<file path="src/rtl/ipv4_tx_frame_scheduler.sv">
`default_nettype none
// +--------------------------------------------------------------------------+
// | Module   : ipv4_tx_frame_scheduler                                        |
// | Purpose  : frame-atomic priority/round-robin arbiter for the IPv4 TX path |
// | Revision : 1.0                                                            |
// +--------------------------------------------------------------------------+
module ipv4_tx_frame_scheduler #(
  parameter int NUM_PORTS      = 4,
  parameter int MAX_BURST      = 4,
  parameter int GAP_CYCLES     = 2,
  parameter int TIMEOUT_CYCLES = 4096
) (
  input  logic                         clk,
  input  logic                         rst_n,
  input  logic [NUM_PORTS-1:0]         i_req,
  input  logic [NUM_PORTS-1:0]         i_prio_mask,
  input  logic                         i_tx_ready,
  input  logic                         i_frame_done,
  output logic [NUM_PORTS-1:0]         o_grant,
  output logic                         o_grant_valid,
  output logic [$clog2(NUM_PORTS)-1:0] o_grant_id,
  output logic                         o_abort,
  output logic [15:0]                  o_timeout_count
);

  localparam int c_IW = $clog2(NUM_PORTS);
  localparam int c_BW = $clog2(MAX_BURST + 1);
  localparam int c_GW = (GAP_CYCLES > 1) ? $clog2(GAP_CYCLES) : 1;
  localparam int c_WW = $clog2(TIMEOUT_CYCLES);

  localparam logic [c_IW:0]   c_NPORTS    = (c_IW + 1)'(NUM_PORTS);
  localparam logic [c_BW-1:0] c_BURST_CAP = c_BW'(MAX_BURST);
  localparam logic [c_GW-1:0] c_GAP_LAST  = c_GW'((GAP_CYCLES > 0) ? GAP_CYCLES - 1 : 0);
  localparam logic [c_WW-1:0] c_WD_LAST   = c_WW'(TIMEOUT_CYCLES - 1);

  typedef enum logic [1:0] {
    S_IDLE   = 2'd0,
    S_ACTIVE = 2'd1,
    S_GAP    = 2'd2
  } state_t;

  state_t                r_state,         w_state_nxt;
  logic [NUM_PORTS-1:0]  r_grant,         w_grant_nxt;
  logic                  r_grant_valid,   w_grant_valid_nxt;
  logic [c_IW-1:0]       r_grant_id,      w_grant_id_nxt;
  logic                  r_abort,         w_abort_nxt;
  logic [15:0]           r_timeout_count, w_timeout_count_nxt;
  logic [c_IW-1:0]       r_rr,            w_rr_nxt;
  logic [c_BW-1:0]       r_burst,         w_burst_nxt;
  logic [c_WW-1:0]       r_wd,            w_wd_nxt;
  logic [c_GW-1:0]       r_gap,           w_gap_nxt;

  logic [NUM_PORTS-1:0]   w_prio_req;
  logic [NUM_PORTS-1:0]   w_np_req;
  logic                   w_use_np;
  logic [NUM_PORTS-1:0]   w_cand;
  logic [2*NUM_PORTS-1:0] w_rot2;
  logic [c_IW-1:0]        w_off;
  logic [c_IW:0]          w_sum;
  logic [c_IW-1:0]        w_pick_id;
  logic [c_IW:0]          w_inc;
  logic [c_IW-1:0]        w_rr_adv;
  logic                   w_wd_hit;

  // Candidate class, then first requester at or after r_rr via a doubled-and-rotated mask.
  always_comb begin
    w_prio_req = i_req & i_prio_mask;
    w_np_req   = i_req & ~i_prio_mask;
    w_use_np   = ~|w_prio_req || ((r_burst >= c_BURST_CAP) && |w_np_req);
    w_cand     = w_use_np ? w_np_req : w_prio_req;
    w_rot2     = {w_cand, w_cand} >> r_rr;
    w_off      = '0;
    for (int k = NUM_PORTS - 1; k >= 0; k--) begin
      if (w_rot2[k]) w_off = c_IW'(k);
    end
    w_sum     = {1'b0, r_rr} + {1'b0, w_off};
    w_pick_id = (w_sum >= c_NPORTS) ? c_IW'(w_sum - c_NPORTS) : c_IW'(w_sum);
    w_inc     = {1'b0, r_grant_id} + (c_IW + 1)'(1);
    w_rr_adv  = (w_inc >= c_NPORTS) ? '0 : c_IW'(w_inc);
    w_wd_hit  = (r_wd == c_WD_LAST);
  end

  always_comb begin
    w_state_nxt         = r_state;
    w_grant_nxt         = r_grant;
    w_grant_valid_nxt   = r_grant_valid;
    w_grant_id_nxt      = r_grant_id;
    w_abort_nxt         = 1'b0;
    w_timeout_count_nxt = r_timeout_count;
    w_rr_nxt            = r_rr;
    w_burst_nxt         = r_burst;
    w_wd_nxt            = r_wd;
    w_gap_nxt           = r_gap;
    case (r_state)
      S_IDLE: begin
        if (~|w_np_req) w_burst_nxt = '0;
        if (i_tx_ready && |i_req) begin
          w_state_nxt       = S_ACTIVE;
          w_grant_nxt       = NUM_PORTS'(1) << w_pick_id;
          w_grant_valid_nxt = 1'b1;
          w_grant_id_nxt    = w_pick_id;
          w_wd_nxt          = '0;
          if (!w_use_np && |w_np_req) w_burst_nxt = r_burst + c_BW'(1);
          else                        w_burst_nxt = '0;
        end
      end
      S_ACTIVE: begin
        w_wd_nxt = r_wd + c_WW'(1);
        // A done coinciding with watchdog expiry wins; abort is registered, so it
        // shows up together with the grant drop.
        if (i_frame_done || w_wd_hit) begin
          w_grant_nxt       = '0;
          w_grant_valid_nxt = 1'b0;
          w_grant_id_nxt    = '0;
          w_rr_nxt          = w_rr_adv;
          w_wd_nxt          = '0;
          w_gap_nxt         = '0;
          w_state_nxt       = (GAP_CYCLES == 0) ? S_IDLE : S_GAP;
          if (!i_frame_done) begin
            w_abort_nxt = 1'b1;
            if (r_timeout_count != 16'hFFFF) w_timeout_count_nxt = r_timeout_count + 16'd1;
          end
        end
      end
      S_GAP: begin
        w_gap_nxt = r_gap + c_GW'(1);
        if (r_gap == c_GAP_LAST) w_state_nxt = S_IDLE;
      end
      default: w_state_nxt = S_IDLE;
    endcase
  end

  always_ff @(posedge clk) begin
    if (!rst_n) begin
      r_state         <= S_IDLE;
      r_grant         <= '0;
      r_grant_valid   <= 1'b0;
      r_grant_id      <= '0;
      r_abort         <= 1'b0;
      r_timeout_count <= '0;
      r_rr            <= '0;
      r_burst         <= '0;
      r_wd            <= '0;
      r_gap           <= '0;
    end else begin
      r_state         <= w_state_nxt;
      r_grant         <= w_grant_nxt;
      r_grant_valid   <= w_grant_valid_nxt;
      r_grant_id      <= w_grant_id_nxt;
      r_abort         <= w_abort_nxt;
      r_timeout_count <= w_timeout_count_nxt;
      r_rr            <= w_rr_nxt;
      r_burst         <= w_burst_nxt;
      r_wd            <= w_wd_nxt;
      r_gap           <= w_gap_nxt;
    end
  end

  assign o_grant         = r_grant;
  assign o_grant_valid   = r_grant_valid;
  assign o_grant_id      = r_grant_id;
  assign o_abort         = r_abort;
  assign o_timeout_count = r_timeout_count;

endmodule
`default_nettype wire
</file>
<file path="config.mk">
export PLATFORM = ihp-sg13g2
export DESIGN_NAME = ipv4_tx_frame_scheduler
export DESIGN_NICKNAME = d
export VERILOG_FILES = /design/src/rtl/ipv4_tx_frame_scheduler.sv
export SDC_FILE = /design/constraint.sdc
export NUM_CORES = 1
export LEC_CHECK = 0
export BUFFER_PORTS_ARGS = -buffer_cell sg13g2_buf_2
export CORE_ASPECT_RATIO = 1.4
export CORE_UTILIZATION = 58
export DETAILED_ROUTE_END_ITERATION = 6
export GPL_TIMING_DRIVEN = 0
export PLACE_DENSITY = 0.94
export SLEW_MARGIN = 25
export SYNTH_ARGS = -nofsm -noshare
export SYNTH_HDL_FRONTEND = slang
export SYNTH_SLANG_ARGS = --single-unit
</file>
<file path="constraint.sdc">
create_clock -name clk -period 1.85 [get_ports clk]
set_input_delay 0.185 -clock clk [delete_from_list [all_inputs] [get_ports clk]]
set_output_delay 0.185 -clock clk [all_outputs]
set_load 0.02 [all_outputs]
</file>
<file path="ihp-sg13g2_excerpts/config.mk">
# From ihp-sg13g2/config.mk (excerpt)
# A value set with ?= is a default, which the design's own settings replace.
export DONT_USE_CELLS += \
sg13g2_lgcp_1 \
sg13g2_sighold \
sg13g2_slgcp_1 \
sg13g2_dfrbp_2
export CORE_MARGIN ?= 17.5
export PLACE_DENSITY ?= 0.65
export MIN_ROUTING_LAYER    ?= Metal2
export MAX_ROUTING_LAYER    ?= Metal5
</file>
<file path="ihp-sg13g2_excerpts/tech.lef">
# From ihp-sg13g2/lef/sg13g2_tech.lef (excerpt)
LAYER Metal2
  TYPE ROUTING ;
  DIRECTION VERTICAL ;
  PITCH 0.48 ;
  WIDTH 0.20 ;
END Metal2
LAYER Metal3
  TYPE ROUTING ;
  DIRECTION HORIZONTAL ;
  PITCH 0.42 ;
  WIDTH 0.20 ;
END Metal3
LAYER Metal4
  TYPE ROUTING ;
  DIRECTION VERTICAL ;
  PITCH 0.48 ;
  WIDTH 0.20 ;
END Metal4
LAYER Metal5
  TYPE ROUTING ;
  DIRECTION HORIZONTAL ;
  PITCH 0.42 ;
  WIDTH 0.20 ;
END Metal5
# From ihp-sg13g2/lef/sg13g2_stdcell.lef (excerpt)
SITE CoreSite
  CLASS CORE ;
  SIZE 0.48 BY 3.78 ;
END CoreSite
</file>
<file path="ihp-sg13g2_excerpts/setRC.tcl">
# From ihp-sg13g2/setRC.tcl (excerpt)
# kohm/um and pF/um, for estimates until the routed wires are extracted.
set_layer_rc -layer Metal2 -resistance 2.53519E-03 -capacitance 1.69121E-04
set_layer_rc -layer Metal3 -resistance 1.54329E-03 -capacitance 1.82832E-04
set_layer_rc -layer Metal4 -resistance 6.31424E-04 -capacitance 1.66454E-04
set_layer_rc -layer Metal5 -resistance 6.84051E-04 -capacitance 8.57431E-05
set_wire_rc -signal -resistance 2.07259E-03 -capacitance 1.73072E-04
set_wire_rc -clock -resistance 2.48603E-03 -capacitance 1.44812E-04
</file>
<file path="ihp-sg13g2_excerpts/cells.lib">
/* Parts of the Liberty data used for synthesis and timing (excerpt, values as in the source).
   Cells: for some kinds of gate, the type with the most total area after synthesis (run 1). It also
   covers part of the worst setup path after synthesis (run 1). Some of that path's arcs have their
   delay table, in full. Where several tables fit an arc's edges, the slowest sets its delay; tables
   that set no delay on this path are left out. Other cells, attributes and tables are omitted. */
/* ihp-sg13g2/lib/sg13g2_stdcell_typ_1p20V_25C.lib */
library (sg13g2_stdcell_typ_1p20V_25C) {
  delay_model : table_lookup;
  capacitive_load_unit (1,pf);
  leakage_power_unit : "1pW";
  time_unit : "1ns";
  voltage_unit : "1V";
  nom_temperature : 25;
  nom_voltage : 1.2;
  operating_conditions (sg13g2_stdcell_typ_1p20V_25C) {
    process : 1;
    temperature : 25;
    voltage : 1.2;
  }
  lu_table_template (TIMING_DELAY_7x7ds1) {
    variable_1 : input_net_transition;
    variable_2 : total_output_net_capacitance;
  }
  cell (sg13g2_a21o_1) {
    area : 12.7008;
    pin (X) {
      direction : "output";
      function : "((A1*A2)+B1)";
      timing () {
        related_pin : "A2";
        timing_sense : positive_unate;
        timing_type : combinational;
        when : "!B1";
        cell_fall (TIMING_DELAY_7x7ds1) {
          index_1 ("0.0186, 0.0966, 0.174, 0.3294, 0.6408, 1.263, 2.5074");
          index_2 ("0.001, 0.0234, 0.039, 0.0648, 0.108, 0.18, 0.3");
          values ( \
            "0.100553, 0.165033, 0.201213, 0.259171, 0.355489, 0.515701, 0.782203", \
            "0.131804, 0.196942, 0.23306, 0.291116, 0.387456, 0.548023, 0.814058", \
            "0.153553, 0.220067, 0.256482, 0.31468, 0.411171, 0.57123, 0.837844", \
            "0.18601, 0.25557, 0.292401, 0.350942, 0.447564, 0.607951, 0.87445", \
            "0.229472, 0.306266, 0.343796, 0.40263, 0.499519, 0.660145, 0.926723", \
            "0.282862, 0.371853, 0.412092, 0.472445, 0.56862, 0.728643, 0.996356", \
            "0.351107, 0.459021, 0.503041, 0.567354, 0.664991, 0.826321, 1.09324" \
          );
        }
      }
    }
    pin (A1) {
      direction : "input";
      capacitance : 0.00271758;
    }
    pin (A2) {
      direction : "input";
      capacitance : 0.00280734;
    }
    pin (B1) {
      direction : "input";
      capacitance : 0.00263163;
    }
  }
  cell (sg13g2_buf_2) {
    area : 9.072;
    pin (X) {
      direction : "output";
      function : "A";
      timing () {
        related_pin : "A";
        timing_sense : positive_unate;
        timing_type : combinational;
        cell_fall (TIMING_DELAY_7x7ds1) {
          index_1 ("0.0186, 0.0966, 0.174, 0.3294, 0.6408, 1.263, 2.5074");
          index_2 ("0.001, 0.0468, 0.078, 0.1296, 0.216, 0.36, 0.6");
          values ( \
            "0.0610477, 0.122568, 0.157706, 0.215185, 0.311077, 0.470558, 0.736255", \
            "0.0973287, 0.160149, 0.195372, 0.252816, 0.348678, 0.508213, 0.773823", \
            "0.121182, 0.185907, 0.221283, 0.278717, 0.374545, 0.533945, 0.799671", \
            "0.154834, 0.224317, 0.259635, 0.317004, 0.4127, 0.572011, 0.837483", \
            "0.200369, 0.278554, 0.314848, 0.371552, 0.466412, 0.625818, 0.890958", \
            "0.25536, 0.348347, 0.386094, 0.442896, 0.537948, 0.696205, 0.961124", \
            "0.323575, 0.436744, 0.478766, 0.539276, 0.635419, 0.794093, 1.05872" \
          );
        }
      }
    }
    pin (A) {
      direction : "input";
      capacitance : 0.00261926;
    }
  }
  cell (sg13g2_dfrbpq_1) {
    area : 48.9888;
    cell_leakage_power : 510.516;
    pin (Q) {
      direction : "output";
      function : "IQ";
    }
    pin (CLK) {
      direction : "input";
      capacitance : 0.00276968;
    }
    pin (D) {
      direction : "input";
      capacitance : 0.00141962;
    }
    pin (RESET_B) {
      direction : "input";
      capacitance : 0.00508666;
    }
    ff (IQ,IQN) {
      clear : "RESET_B'";
      clocked_on : "CLK";
      next_state : "D";
    }
  }
  cell (sg13g2_nand4_1) {
    area : 10.8864;
    pin (Y) {
      direction : "output";
      function : "!(A*B*C*D)";
      timing () {
        related_pin : "D";
        timing_sense : negative_unate;
        timing_type : combinational;
        cell_fall (TIMING_DELAY_7x7ds1) {
          index_1 ("0.0186, 0.0966, 0.174, 0.3294, 0.6408, 1.263, 2.5074");
          index_2 ("0.001, 0.0234, 0.039, 0.0648, 0.108, 0.18, 0.3");
          values ( \
            "0.0829563, 0.26089, 0.383439, 0.585524, 0.924268, 1.4886, 2.429", \
            "0.108794, 0.289985, 0.412895, 0.615797, 0.954387, 1.51909, 2.45905", \
            "0.1265, 0.313436, 0.436884, 0.639755, 0.978807, 1.54337, 2.48389", \
            "0.15249, 0.354015, 0.480567, 0.684932, 1.02435, 1.58912, 2.53059", \
            "0.187634, 0.422377, 0.557601, 0.77073, 1.11463, 1.68012, 2.62139", \
            "0.228723, 0.531543, 0.685669, 0.918641, 1.28188, 1.86062, 2.80524", \
            "0.284925, 0.693449, 0.885356, 1.15815, 1.56272, 2.18255, 3.1595" \
          );
        }
      }
    }
    pin (A) {
      direction : "input";
      capacitance : 0.00287103;
    }
    pin (B) {
      direction : "input";
      capacitance : 0.00301034;
    }
    pin (C) {
      direction : "input";
      capacitance : 0.00302907;
    }
    pin (D) {
      direction : "input";
      capacitance : 0.00299934;
    }
  }
  cell (sg13g2_nor2_1) {
    area : 7.2576;
    cell_leakage_power : 82.9235;
    pin (Y) {
      direction : "output";
      function : "!(A+B)";
    }
    pin (A) {
      direction : "input";
      capacitance : 0.00304068;
    }
    pin (B) {
      direction : "input";
      capacitance : 0.00291906;
    }
  }
  cell (sg13g2_xnor2_1) {
    area : 14.5152;
    cell_leakage_power : 194.767;
    pin (Y) {
      direction : "output";
      function : "!(A^B)";
    }
    pin (A) {
      direction : "input";
      capacitance : 0.00562179;
    }
    pin (B) {
      direction : "input";
      capacitance : 0.00508831;
    }
  }
}
</file>
After elaboration in Yosys (flattened, before gate mapping) --
Cells that the tools add are included. W data, S select, Z words.
Cells by class: equal/unequal tests 8, mux-type cells 28, bitwise gates (word level) 4, order comparisons 3, add/subtract/negate cells 7, reductions and logical operators 21, shift operators 2
Operators by type and width (number):
- $mux W12 | 2
- $pmux W12 S2 | 1
- $mux W2 | 11
- $add A16 B1 Y16 const B | 1
- $ne A16 B16 Y1 const B | 1
- $add A12 B1 Y12 const B | 1
- $eq A12 B12 Y1 const B | 1
- $mux W4 | 3
- $reduce_or A4 Y1 | 3
- $ge A3 B3 Y1 const B | 3
- $mux W3 | 3
- $reduce_and A3 Y1 | 3
- $and A4 B4 Y4 | 2
- $pmux W4 S2 | 1
- $reduce_and A2 Y1 | 4
- $shr A8 B2 Y4 | 1
- $ne A2 B2 Y1 const B | 3
- $pmux W2 S3 | 1
- $not A4 Y4 | 1
- $pmux W1 S2 | 2
- $pmux W2 S2 | 1
- $reduce_and A4 Y1 | 1
- $reduce_bool A2 Y1 | 2
- $shl A1 B2 Y4 const A | 1
- 14 further kinds | 20
Storage, ports and cells: logic and storage cells 83, output and inout port bits 24, flip-flop bits (word level) 44

Logic depth before layout (Yosys ltp) --
Gate-level depths: netlist (run 1).
depth in word-level cells 17, gate-level depth with buffers 9

Worst setup path before layout (run 1) --
OpenSTA, ideal clock, no wires.
path kind input to register, start point input i_prio_mask[1], end point register r_grant_id[1] (netlist: o_grant_id[1]), arrival 1.312 ns, setup time 0.119 ns, data required time 1.731 ns, buffers on the path 1, cell stages on the path 8, setup slack 0.419 ns, cell sequence nand2b_1 nand4_1 buf_2 a22oi_1 mux2_1 a221oi_1 a21oi_1 a21o_1
On the way: longest elaborated chain between the ends 16, elaborated cells on any way between the ends 20
Ends and longest elaborated chain:
- start: declaration | RTL line 16 | input logic [NUM_PORTS-1:0] i_prio_mask,
- $not A4 Y4 | RTL line 68 | w_np_req = i_req & ~i_prio_mask;
- $and A4 B4 Y4 | RTL line 68
- $reduce_or A4 Y1 | RTL line 69 | w_use_np = ~|w_prio_req || ((r_burst >= c_BURST_CAP) && |w_np_req);
- $logic_and A1 B1 Y1 | RTL line 69
- $logic_or A1 B1 Y1 | RTL line 69
- $mux W4 * | RTL line 70 | w_cand = w_use_np ? w_np_req : w_prio_req;
- $shr A8 B2 Y4 * | RTL line 71 | w_rot2 = {w_cand, w_cand} >> r_rr;
- $mux W2 (3 in series) | RTL line 74 | if (w_rot2[k]) w_off = c_IW'(k);
- $mux W2 * | RTL line 74
- $add A2 B2 Y3 * | RTL line 76 | w_sum = {1'b0, r_rr} + {1'b0, w_off};
- $ge A3 B3 Y1 / $sub A2 B1 Y2 (equally long branches) | RTL line 77 | w_pick_id = (w_sum >= c_NPORTS) ? c_IW'(w_sum - c_NPORTS) : c_IW'(w_sum);
- $mux W2 * | RTL line 77
- $mux W2 * | RTL line 97 | if (i_tx_ready && |i_req) begin
- $pmux W2 S2 * | RTL line 94 | case (r_state)
- end signal: assignment | RTL line 149 | r_grant_id <= w_grant_id_nxt;
- end: declaration | RTL line 45 | logic [c_IW-1:0] r_grant_id, w_grant_id_nxt;
Every way passes the cells marked *; elsewhere a longest branch is shown, timed or not. The select of a mux whose other input is x is not followed. A chain may end at the register's enable or synchronous reset.

Worst setup path in the final report (run 1) --
start point register r_wd[3], end point register r_timeout_count[14] (netlist: o_timeout_count[14])
On the way: longest elaborated chain between the ends 3
Ends and longest elaborated chain:
- start: declaration | RTL line 50 | logic [c_WW-1:0] r_wd, w_wd_nxt;
- start signal: assignment | RTL line 154 | r_wd <= w_wd_nxt;
- $eq A12 B12 Y1 | RTL line 80 | w_wd_hit = (r_wd == c_WD_LAST);
- $logic_or A1 B1 Y1 | RTL line 111 | if (i_frame_done || w_wd_hit) begin
- $reduce_and A4 Y1 (no line)
- end signal: assignment | RTL line 151 | r_timeout_count <= w_timeout_count_nxt;
- end: declaration | RTL line 47 | logic [15:0] r_timeout_count, w_timeout_count_nxt;
Every way passes these cells.

Use of the excerpt's cells after synthesis (run 1) --
Instances and area:
- dfrbpq_1 | number 44, area of all instances 2155.5 sq um
- nor2_1 | number 48, area of all instances 348.4 sq um
- xnor2_1 | number 15, area of all instances 217.7 sq um
- nand4_1 | number 9, area of all instances 98.0 sq um
- a21o_1 | number 6, area of all instances 76.2 sq um
- buf_2 | number 1, area of all instances 9.1 sq um
- types not in the excerpt (28) | number 175, area of all instances 1728.8 sq um
- total | number 298, area of all instances 4633.6 sq um

Slew, load and delay along the worst setup path after synthesis (run 1) --
OpenSTA, ideal clock, no wires.
Launch: path kind input to register, arrival at the input port 0.1850 ns
Arcs:
- nand2b_1 | timing arc A_N->Y, transitions rise->rise, input transition 0.0000 ns, fanout 2, output load 0.0057 pF, arc delay 0.0578 ns
- nand4_1 | timing arc D->Y, transitions rise->fall, input transition 0.0349 ns, fanout 1, output load 0.0026 pF, arc delay 0.1009 ns
- buf_2 | timing arc A->X, transitions fall->fall, input transition 0.0710 ns, fanout 7, output load 0.0195 pF, arc delay 0.1106 ns
- a22oi_1 | timing arc A2->Y, transitions fall->rise, input transition 0.0438 ns, fanout 5, output load 0.0209 pF, arc delay 0.1884 ns
- mux2_1 | timing arc S->X, transitions rise->fall, input transition 0.2135 ns, fanout 7, output load 0.0215 pF, arc delay 0.2614 ns
- a221oi_1 | timing arc A1->Y, transitions fall->rise, input transition 0.0872 ns, fanout 2, output load 0.0060 pF, arc delay 0.1764 ns
- a21oi_1 | timing arc A2->Y, transitions rise->fall, input transition 0.1460 ns, fanout 2, output load 0.0060 pF, arc delay 0.1097 ns
- a21o_1 | timing arc A2->X, transitions fall->fall, input transition 0.0688 ns, fanout 1, output load 0.0014 pF, arc delay 0.1219 ns
End of the path: arrival 1.3122 ns, data required time 1.7310 ns, setup slack 0.4188 ns

==> results of run 1 <==
[cells in the final DEF, fill, tap and decap left out, drive strengths merged]
cell    instances
or2             3
and3            4
tiehi          44
and2           12
inv            17
a22oi           9
mux2            3
buf            60
dfrbpq         44
nand2          18
nor2b          10
nor4            7
and4            1
or4             2
a21oi          21
nand2b          7
nor3            7
a21o            6
nand4           9
or3             1
nand3b          2
a221oi          6
o21ai          16
nor2           49
xor2           10
xnor2          15
nand3          13
[through the flow]
| stage | hold slack [ns] | setup WS (ns) | power [W] | utilization | instances |
|---|---|---|---|---|---|
| 6_report | 0.146 | 0.197 | 0.00189 | 0.718 | 396 |
| 5_1_grt | 0.134 | 0.0594 | 0.00196 | 0.718 | 396 |
| 4_1_cts | 0.140 | 0.0857 | 0.00190 | 0.715 | 394 |
| 3_5_place_dp | 0.290 | 0.0627 | 0.00151 | 0.693 | 381 |
| 3_3_place_gp | 0.279 | 0.103 | 0.00150 | 0.689 | 376 |
| 2_1_floorplan | 0.266 | 0.419 | 0.00145 | - | 341 |
[cell families (layout without fill, tap and decap cells)]
| group | after synthesis | after routing | share of synthesized area |
|---|---|---|---|
| compound gates | 58 | 58 | 0.129 |
| xor+xnor | 25 | 25 | 0.0783 |
| simple gates | 145 | 145 | 0.279 |
| flops | 44 | 44 | 0.465 |
| other cells | 1 | 44 | 0.00157 |
| buf+inv | 22 | 77 | 0.0352 |
| mux | 3 | 3 | 0.0117 |
[report_power, final]
group,internal [W],switching (W)
registers,0.00131,0.0000120
logic,0.0000653,0.000112
clock network,0.000185,0.000209
total,0.00156,0.000333
[layout make-up]
class / instances / area [µm²]
plain buffers: 9 / 90.7
clock inverters: 4 / 21.8
fillers: 375 / 2160
flip-flops and latches: 44 / 2160
multi-input cells: 231 / 2320
clock buffers: 9 / 131
tie cells: 44 / 319
inverters: 13 / 72.6
repair buffers: 42 / 376
[per-layer routing]
metal,share of wire,GRT usage,wire [µm]
Metal3,0.34,0.0929,3000
Metal2,0.61,0.258,5410
Metal4,0.044,0,385
Metal5,0,0,0
[sequential cells by signal, summed over array words and instances (netlist names)]
| signal | flops |
|---|---|
| o_abort | 1 |
| o_grant | 4 |
| o_grant_id | 2 |
| o_grant_valid | 1 |
| o_timeout_count | 16 |
| r_burst | 3 |
| r_gap | 1 |
| r_rr | 2 |
| r_state | 2 |
| r_wd | 12 |
[repair_timing]
action,4_1_cts,5_1_grt
setup buffers,0,2
hold buffers,0,0
endpoints found under the setup margin,1,11
pin swaps,0,1
gates resized for setup,1,0
endpoints found under the hold margin,0,0
[path summary, 6_finish.rpt]
| path | startpoint | to | slack, ns | cells past startpoint |
|---|---|---|---|---|
| setup / recovery | r_wd[3]$_SDFFE_PN0P_ | o_timeout_count[14]$_SDFFE_PN0P_ | 0.20 | 8 |
| hold / removal | rst_n | r_rr[1]$_SDFFE_PN0P_ | 0.15 | 3 |
| setup reg to reg | r_wd[3]$_SDFFE_PN0P_ | o_timeout_count[14]$_SDFFE_PN0P_ | 0.20 | 8 |
| hold reg to reg | o_grant[2]$_SDFFE_PN0P_ | o_grant[2]$_SDFFE_PN0P_ | 0.30 | 2 |
[critical path, stage by stage, from the launching register on]
cell      delay [ns]
dfrbpq_1        0.21
nand4_1         0.22
nor4_2          0.24
nand3b_1        0.14
buf_4           0.11
buf_1           0.08
nor4_2          0.24
nand3b_1        0.17
nor2b_1         0.11
==> results.cfg, run 1 <==
[global_route]
grt_start_max_net_pins = 9
gr-total-overflow = 0
groute.usage.overall = 0.0821
antenna_found_initial = 0
grt_pass1_wl_um = 14100
grt_pass1_vias = 2228

[die]
initial_core_util = 0.606
ios = 36
chipHeight_um = 141
nWellTaps = 0
core_um2 = 7640
die_width_um = 111
rows = 27
dieArea_um2 = 15600

[clock_network]
cts-root-buf = buf_4
clock_latency_ns = 0.23
cts_tree = built
clk_pin_slew_ns = 0.05
cts.htree.levels = 3
cts_buffer_depth = 2
cts_sinks = 44
cts_buffers = 9

[route]
drc = 0
viasPerCell = 6.04
vias = 2392
routedWlPerCell_um = 22.2
drt-total-wl_um = 8790
first_pass_iters = 4
first_iter_violations = 170
ant_nets = 0

[power_and_ir_drop]
powerDensity_nw_per_um2 = 345
leakagePower_nw = 158
ir_drop_uv = 5030

[logic_synthesis]
synth_top_cell_by_area = dfrbpq_1
syn_area_per_cell_um2 = 15.6
netlist_area_um2 = 4630
yosysMostFrequentCell = nor2_1
synth_warnings = 1
post_synth_num_cell_types = 34
synthFlopType = dfrbpq_1
ys_top_cells_by_area = dfrbpq_1 47%, nor2_1 7.5%, xnor2_1 4.7%
ys_top_cells_by_count = 48 x nor2_1, 44 x dfrbpq_1, 21 x a21oi_1
synth_seq_area_share = 0.465
ys_seq_elements = 44
synth_top_area_share = 0.465
synth_cells = 298

[placed_design]
placed_area_um2 = 5300
gp_congestion = 0.484
port_buffers = 35
place.detailed.hpwl_um = 6980

[run_status]
status = finished, final reports clean

[final_layout]
antenna_cells = 0
final_layout_size_suffix_gt1_frac = 0.136
area_growth_pct = 18.4
stdcell_area_um2 = 5480
final_nets = 406

[flow_run]
maxCapViolCount = 0

[timing]
hold_viol_final = 0
clock_skew_ns = 0.00481
finalMaxSlewViolations = 0
setup_tns_ns = 0
drv_fanout = 0
rsz0062_at_grt = no
setup_viol = 0
relSlewSlack = 0.873
maxClockFrequency_ghz = 0.605
tightest_slew_ns = 0.317
final.min_clock_period_ns = 1.65
period_share = 0.894

[hold_path]
hold_class = input pin to flop

[worst_setup_path]
critical_path_required_ns = 1.96
path_class = flop to flop
crit_path_start_kind = flop
crit_path_end_kind = flop
cp_max_fo = 5
critical_path_arrival_ns = 1.77
Note: power is estimated with default switching activity, not from simulation.
==> run 2: changes to the inputs <==
--- a/config.mk
+++ b/config.mk
@@ -11,6 +11,7 @@
 export DETAILED_ROUTE_END_ITERATION = 6
 export GPL_TIMING_DRIVEN = 0
 export PLACE_DENSITY = 0.94
+export RECOVER_POWER = 50
 export SLEW_MARGIN = 25
 export SYNTH_ARGS = -nofsm -noshare
 export SYNTH_HDL_FRONTEND = slang
==> run 2 against run 1 <==
  * Global-route usage unchanged
  * Die area unchanged
  * Setup slack worse by 0.034 ns
  * Flip-flop and latch count unchanged
  * Utilization down 0.62 points
  * Critical path depth up 1
  * Total power down 0.35%
  * Largest power group unchanged
==> results.cfg, run 2 (synthesized netlist as in run 1, its figures left out) <==
[run_status]
status = finished, final reports clean

[route]
vias = 2362
metal3_length_um = 3020
dr_wl_metal4_um = 470
ant_nets = 0
wl_metal2_um = 5260
drt-total-wl_um = 8750
drc = 0
viasPerCell = 5.96
routedWlPerCell_um = 22.1
first_iter_violations = 161
first_pass_iters = 4

[power_and_ir_drop]
ir_drop_uv = 5320
leakagePower_nw = 156
power_switching_w = 0.000329
intPower_w = 0.00156
pwr-share-seq = 0.700
clkPwrFrac = 0.207
combinationalPowerShare = 0.093
powerDensity_nw_per_um2 = 347
swShare = 0.175

[global_route]
grt_pass1_vias = 2228
gr-total-overflow = 0
grt_start_max_net_pins = 9
grt_pass1_wl_um = 14100
groute.usage.overall = 0.0821
antenna_found_initial = 0

[worst_setup_path]
timing.rr.start = r_wd[3]$_SDFFE_PN0P_
critical_path_arrival_ns = 1.77
crit_path_end_kind = flop
crit_chain = buf_1 -> nand2b_1 -> nand4_1 -> buf_1 -> a22oi_1 -> mux2_1 -> a221oi_1 -> a21oi_1 -> o21ai_1
critPathSlowestCell = mux2_1
critical_path_required_ns = 1.94
cp_num_buf_inv = 2
crit_path_start_kind = input pin
slowest_delay_ns = 0.30
cp_common_cell = buf_1
cpLargestDelayFamily = compound AO/OA/AOI/OAI gates
path_class = input pin to flop
cp_max_fo = 7
startpoint = i_prio_mask[2]

[final_layout]
final_cell_mix = 48 x nor2_1, 44 x dfrbpq_1, 44 x tiehi, 38 x buf_1, 21 x a21oi_1
layout_commonest_cell = nor2_1
largest_reg_flops = 16
final_layout_size_suffix_gt1_frac = 0.0707
antenna_cells = 0
area_growth_pct = 17.3
multiInputGateArea_um2 = 2320
stdcell_area_um2 = 5440
regArea_um2 = 2160
instances_no_fill = 396
final_nets = 406
fill_cells = 392

[die]
dieArea_um2 = 15600
initial_core_util = 0.606
nWellTaps = 0
core_um2 = 7640
die_width_um = 111
ios = 36
rows = 27
chipHeight_um = 141

[timing]
drv_fanout = 0
hold_viol_final = 0
period_share = 0.912
final.min_clock_period_ns = 1.69
tightest_slew_ns = 0.322
holdWs_ns = 0.155
setup_tns_ns = 0
clock_skew_ns = 0.00329
maxClockFrequency_ghz = 0.593
relSlewSlack = 0.871
setup_viol = 0
rsz0062_at_grt = no
finalMaxSlewViolations = 0

[placed_design]
dpl.cell_count = 381
placed_area_um2 = 5300
place.detailed.hpwl_um = 6980
gp_congestion = 0.484
port_buffers = 35

[clock_network]
clock_latency_ns = 0.22
cts_sinks = 44
cts_tree = built
clk_pin_slew_ns = 0.04
cts_hold_buf = 0
cts.htree.levels = 3
cts_buffer_depth = 2
cts_buffers = 9
cts-root-buf = buf_4

[flow_run]
maxCapViolCount = 0

[hold_path]
hold_class = input pin to flop
min_from = rst_n
run 2: cell count changes in the layout (fill, tap and decap cells not counted):
cell   change
buf_1     +26
buf_2     -26
run 2: worst paths after layout:
path | end | cells past startpoint | slack (ns)
worst max-delay path | o_grant[0]$_SDFFE_PN0P_ | 9 | 0.16
worst min register to register | o_grant[2]$_SDFFE_PN0P_ | 2 | 0.30
worst max register to register | o_timeout_count[14]$_SDFFE_PN0P_ | 8 | 0.21
worst min-delay path | r_rr[1]$_SDFFE_PN0P_ | 3 | 0.15
run 2: what timing repair did:
item                                    4_1_cts  5_1_grt
gates cloned                                  0        0
setup buffers                                 0        2
pin swaps                                     0        1
resized for setup                             1        0
endpoints found under the setup margin        1       11
hold endpoints to repair                      0        0
run 2: worst min-delay path: stages:
cell and delay [ns]:
buf_2 0.09, inv_2 0.04, nor2_1 0.03
run 2: per-layer routing:
layer / vias up / track usage / part of all wire
Metal5: - / 0 / 0
Metal4: 0 / 0 / 0.054
Metal3: 85 / 0.0929 / 0.34
Metal2: 1059 / 0.258 / 0.60
Metal1: 1218 / - / -
run 2: power groups by stage:
| stage | Clock (W) | Combinational (W) | Sequential, W |
|---|---|---|---|
| finish | 0.000390 | 0.000175 | 0.00132 |
| global route | 0.000441 | 0.000194 | 0.00132 |
| CTS | 0.000404 | 0.000173 | 0.00132 |
| detailed placement | 0 | 0.000173 | 0.00134 |
| global placement | 0 | 0.000163 | 0.00134 |
| floorplan | 0 | 0.000113 | 0.00134 |
run 2: cell type report:
| class | instances | area share |
|---|---|---|
| multi-input combinational | 231 | 0.426 |
| sequential | 44 | 0.396 |
| timing repair buffer | 42 | 0.0607 |
| tie | 44 | 0.0587 |
| clock buffer | 9 | 0.0240 |
| buffer | 9 | 0.0163 |
| inverter | 13 | 0.0133 |
| clock inverter | 4 | 0.00400 |
run 2: per-stage QoR:
stage                     setup WS [ns]   util  power, W
after floorplan                   0.419      -   0.00145
after global placement            0.103  0.689   0.00150
after detailed placement         0.0627  0.693   0.00151
after CTS                        0.0857  0.715   0.00190
after global routing             0.0594  0.712   0.00196
final                             0.163  0.712   0.00189
==> run 3: changes to the inputs <==
--- a/config.mk
+++ b/config.mk
@@ -6,8 +6,10 @@
 export NUM_CORES = 1
 export LEC_CHECK = 0
 export BUFFER_PORTS_ARGS = -buffer_cell sg13g2_buf_2
+export CELL_PAD_IN_SITES_DETAIL_PLACEMENT = 0
+export CELL_PAD_IN_SITES_GLOBAL_PLACEMENT = 1
 export CORE_ASPECT_RATIO = 1.4
-export CORE_UTILIZATION = 58
+export CORE_UTILIZATION = 46
 export DETAILED_ROUTE_END_ITERATION = 6
 export GPL_TIMING_DRIVEN = 0
 export PLACE_DENSITY = 0.94
==> run 3 against run 2 <==
  * Maximum frequency rose by 0.82%
  * Sequential share of layout area rose by 0.24 points
  * Cell area fell by 0.60%
  * Sequential power barely moved
  * Critical path depth fell by 1
  * Combinational power fell by 3%
  * Non-clock buffer count fell by 2
  * Cell count fell by 0.51%
  * Setup slack improved by 0.014 ns
  * Via count fell by 7.2%
  * Global-route usage fell by 2.0 points
  * Total power fell by 0.23%
  * Largest power group unchanged
==> results.cfg, run 3 (synthesized netlist as in run 1, its figures left out) <==
[die]
ios = 36
chipHeight_um = 154
core_um2 = 9900
die_width_um = 120
initial_core_util = 0.468
rows = 31
dieArea_um2 = 18400
nWellTaps = 0

[clock_network]
cts-root-buf = buf_4
cts_resized = 0
clock_latency_ns = 0.23
cts_sinks = 44
cts_tree = built
post-cts-setup-buffers = 0
cts_buffers = 9
clk_pin_slew_ns = 0.04
cts.htree.levels = 3
cts_buffer_depth = 2
cts_hold_buf = 0

[final_layout]
area_growth_pct = 16.6
final_cell_mix = 48 x nor2_1, 44 x dfrbpq_1, 44 x tiehi, 37 x buf_1, 21 x a21oi_1
layout_commonest_cell = nor2_1
antenna_cells = 0
final_nets = 404
final_layout_size_suffix_gt1_frac = 0.0660
multiInputGateArea_um2 = 2310
regArea_um2 = 2160
fill_cells = 615
largest_reg_flops = 16

[route]
viasPerCell = 5.57
ant_nets = 0
routedWlPerCell_um = 20.1
first_pass_iters = 4
first_iter_violations = 95
vias = 2193
drt-total-wl_um = 7930
drc = 0

[power_and_ir_drop]
ir_drop_uv = 6560
power_w = 0.00188
powerDensity_nw_per_um2 = 348
leakagePower_nw = 288

[global_route]
groute.usage.overall = 0.0623
gr-total-overflow = 0
antenna_found_initial = 0
grt_pass1_vias = 2246
grt_start_max_net_pins = 9
grt_pass1_wl_um = 13200

[hold_path]
hold_class = input pin to flop

[worst_setup_path]
rrSetupSlack_ns = 0.18
cp_max_fo = 6
path_class = flop to flop
crit_path_end_kind = flop
crit_path_start_kind = flop
critical_path_arrival_ns = 1.78
critical_path_required_ns = 1.96

[placed_design]
port_buffers = 35
place.detailed.hpwl_um = 6390
gp_congestion = 0.490

[timing]
maxClockFrequency_ghz = 0.598
finalMaxSlewViolations = 0
tightest_slew_ns = 0.322
drv_fanout = 0
rsz0062_at_grt = no
setup_viol = 0
period_share = 0.904
relSlewSlack = 0.872
clock_skew_ns = 0.00526
hold_viol_final = 0
setup_tns_ns = 0
final.min_clock_period_ns = 1.67

[flow_run]
maxCapViolCount = 0

[run_status]
status = finished, final reports clean
## run 3: cell count changes in the layout (fill, tap and decap cells not counted), sizes merged
cell  delta
buf      -2
## run 3: metrics by stage
stage | hold WS [ns] | util | std cells | setup slack (ns) | cell area (µm²)
2_1_floorplan | 0.266 | - | 341 | 0.419 | 4950
3_3_place_gp | 0.276 | 0.532 | 376 | 0.0630 | 5260
3_5_place_dp | 0.280 | 0.535 | 381 | 0.0583 | 5300
4_1_cts | 0.146 | 0.551 | 394 | 0.156 | 5450
5_1_grt | 0.143 | 0.546 | 394 | 0.000193 | 5410
6_report | 0.147 | 0.546 | 394 | 0.177 | 5410
## run 3: final timing paths
kind / startpoint / end / cells after the start
worst min register to register: o_grant[2]$_SDFFE_PN0P_ / o_grant[2]$_SDFFE_PN0P_ / 2
worst min-delay path: rst_n / r_rr[1]$_SDFFE_PN0P_ / 3
worst max register to register: r_wd[1]$_SDFFE_PN0P_ / o_timeout_count[12]$_SDFFE_PN0P_ / 8
worst max-delay path: r_wd[1]$_SDFFE_PN0P_ / o_timeout_count[12]$_SDFFE_PN0P_ / 8
## run 3: layer usage
layer,routed length [µm],track usage,vias to the layer above,part of all wire
Metal2,4790,0.174,942,0.60
Metal3,2990,0.0841,35,0.38
Metal1,-,-,1216,-
Metal4,149,0.000753,0,0.019
Metal5,0,0,-,0
## run 3: area by class of cell
class	instances	area share
clock inverter	4	0.00403
multi-input combinational	231	0.427
inverter	13	0.0134
clock buffer	9	0.0242
sequential	44	0.399
timing repair buffer	40	0.0571
tie	44	0.0591
buffer	9	0.0164
## run 3: worst max-delay path: stages (launching register included)
cell and delay, ns:
dfrbpq_1 0.22, nand4_1 0.19, nor4_2 0.24, nand3b_1 0.31, or4_1 0.26, buf_4 0.10, nor3_2 0.08, xnor2_1 0.11
nor2_1 0.05
## run 3: power by group
group / switching, W / internal (W)
combinational: 0.000107 / 0.0000625
sequential: 0.0000114 / 0.00131
clock: 0.000206 / 0.000185
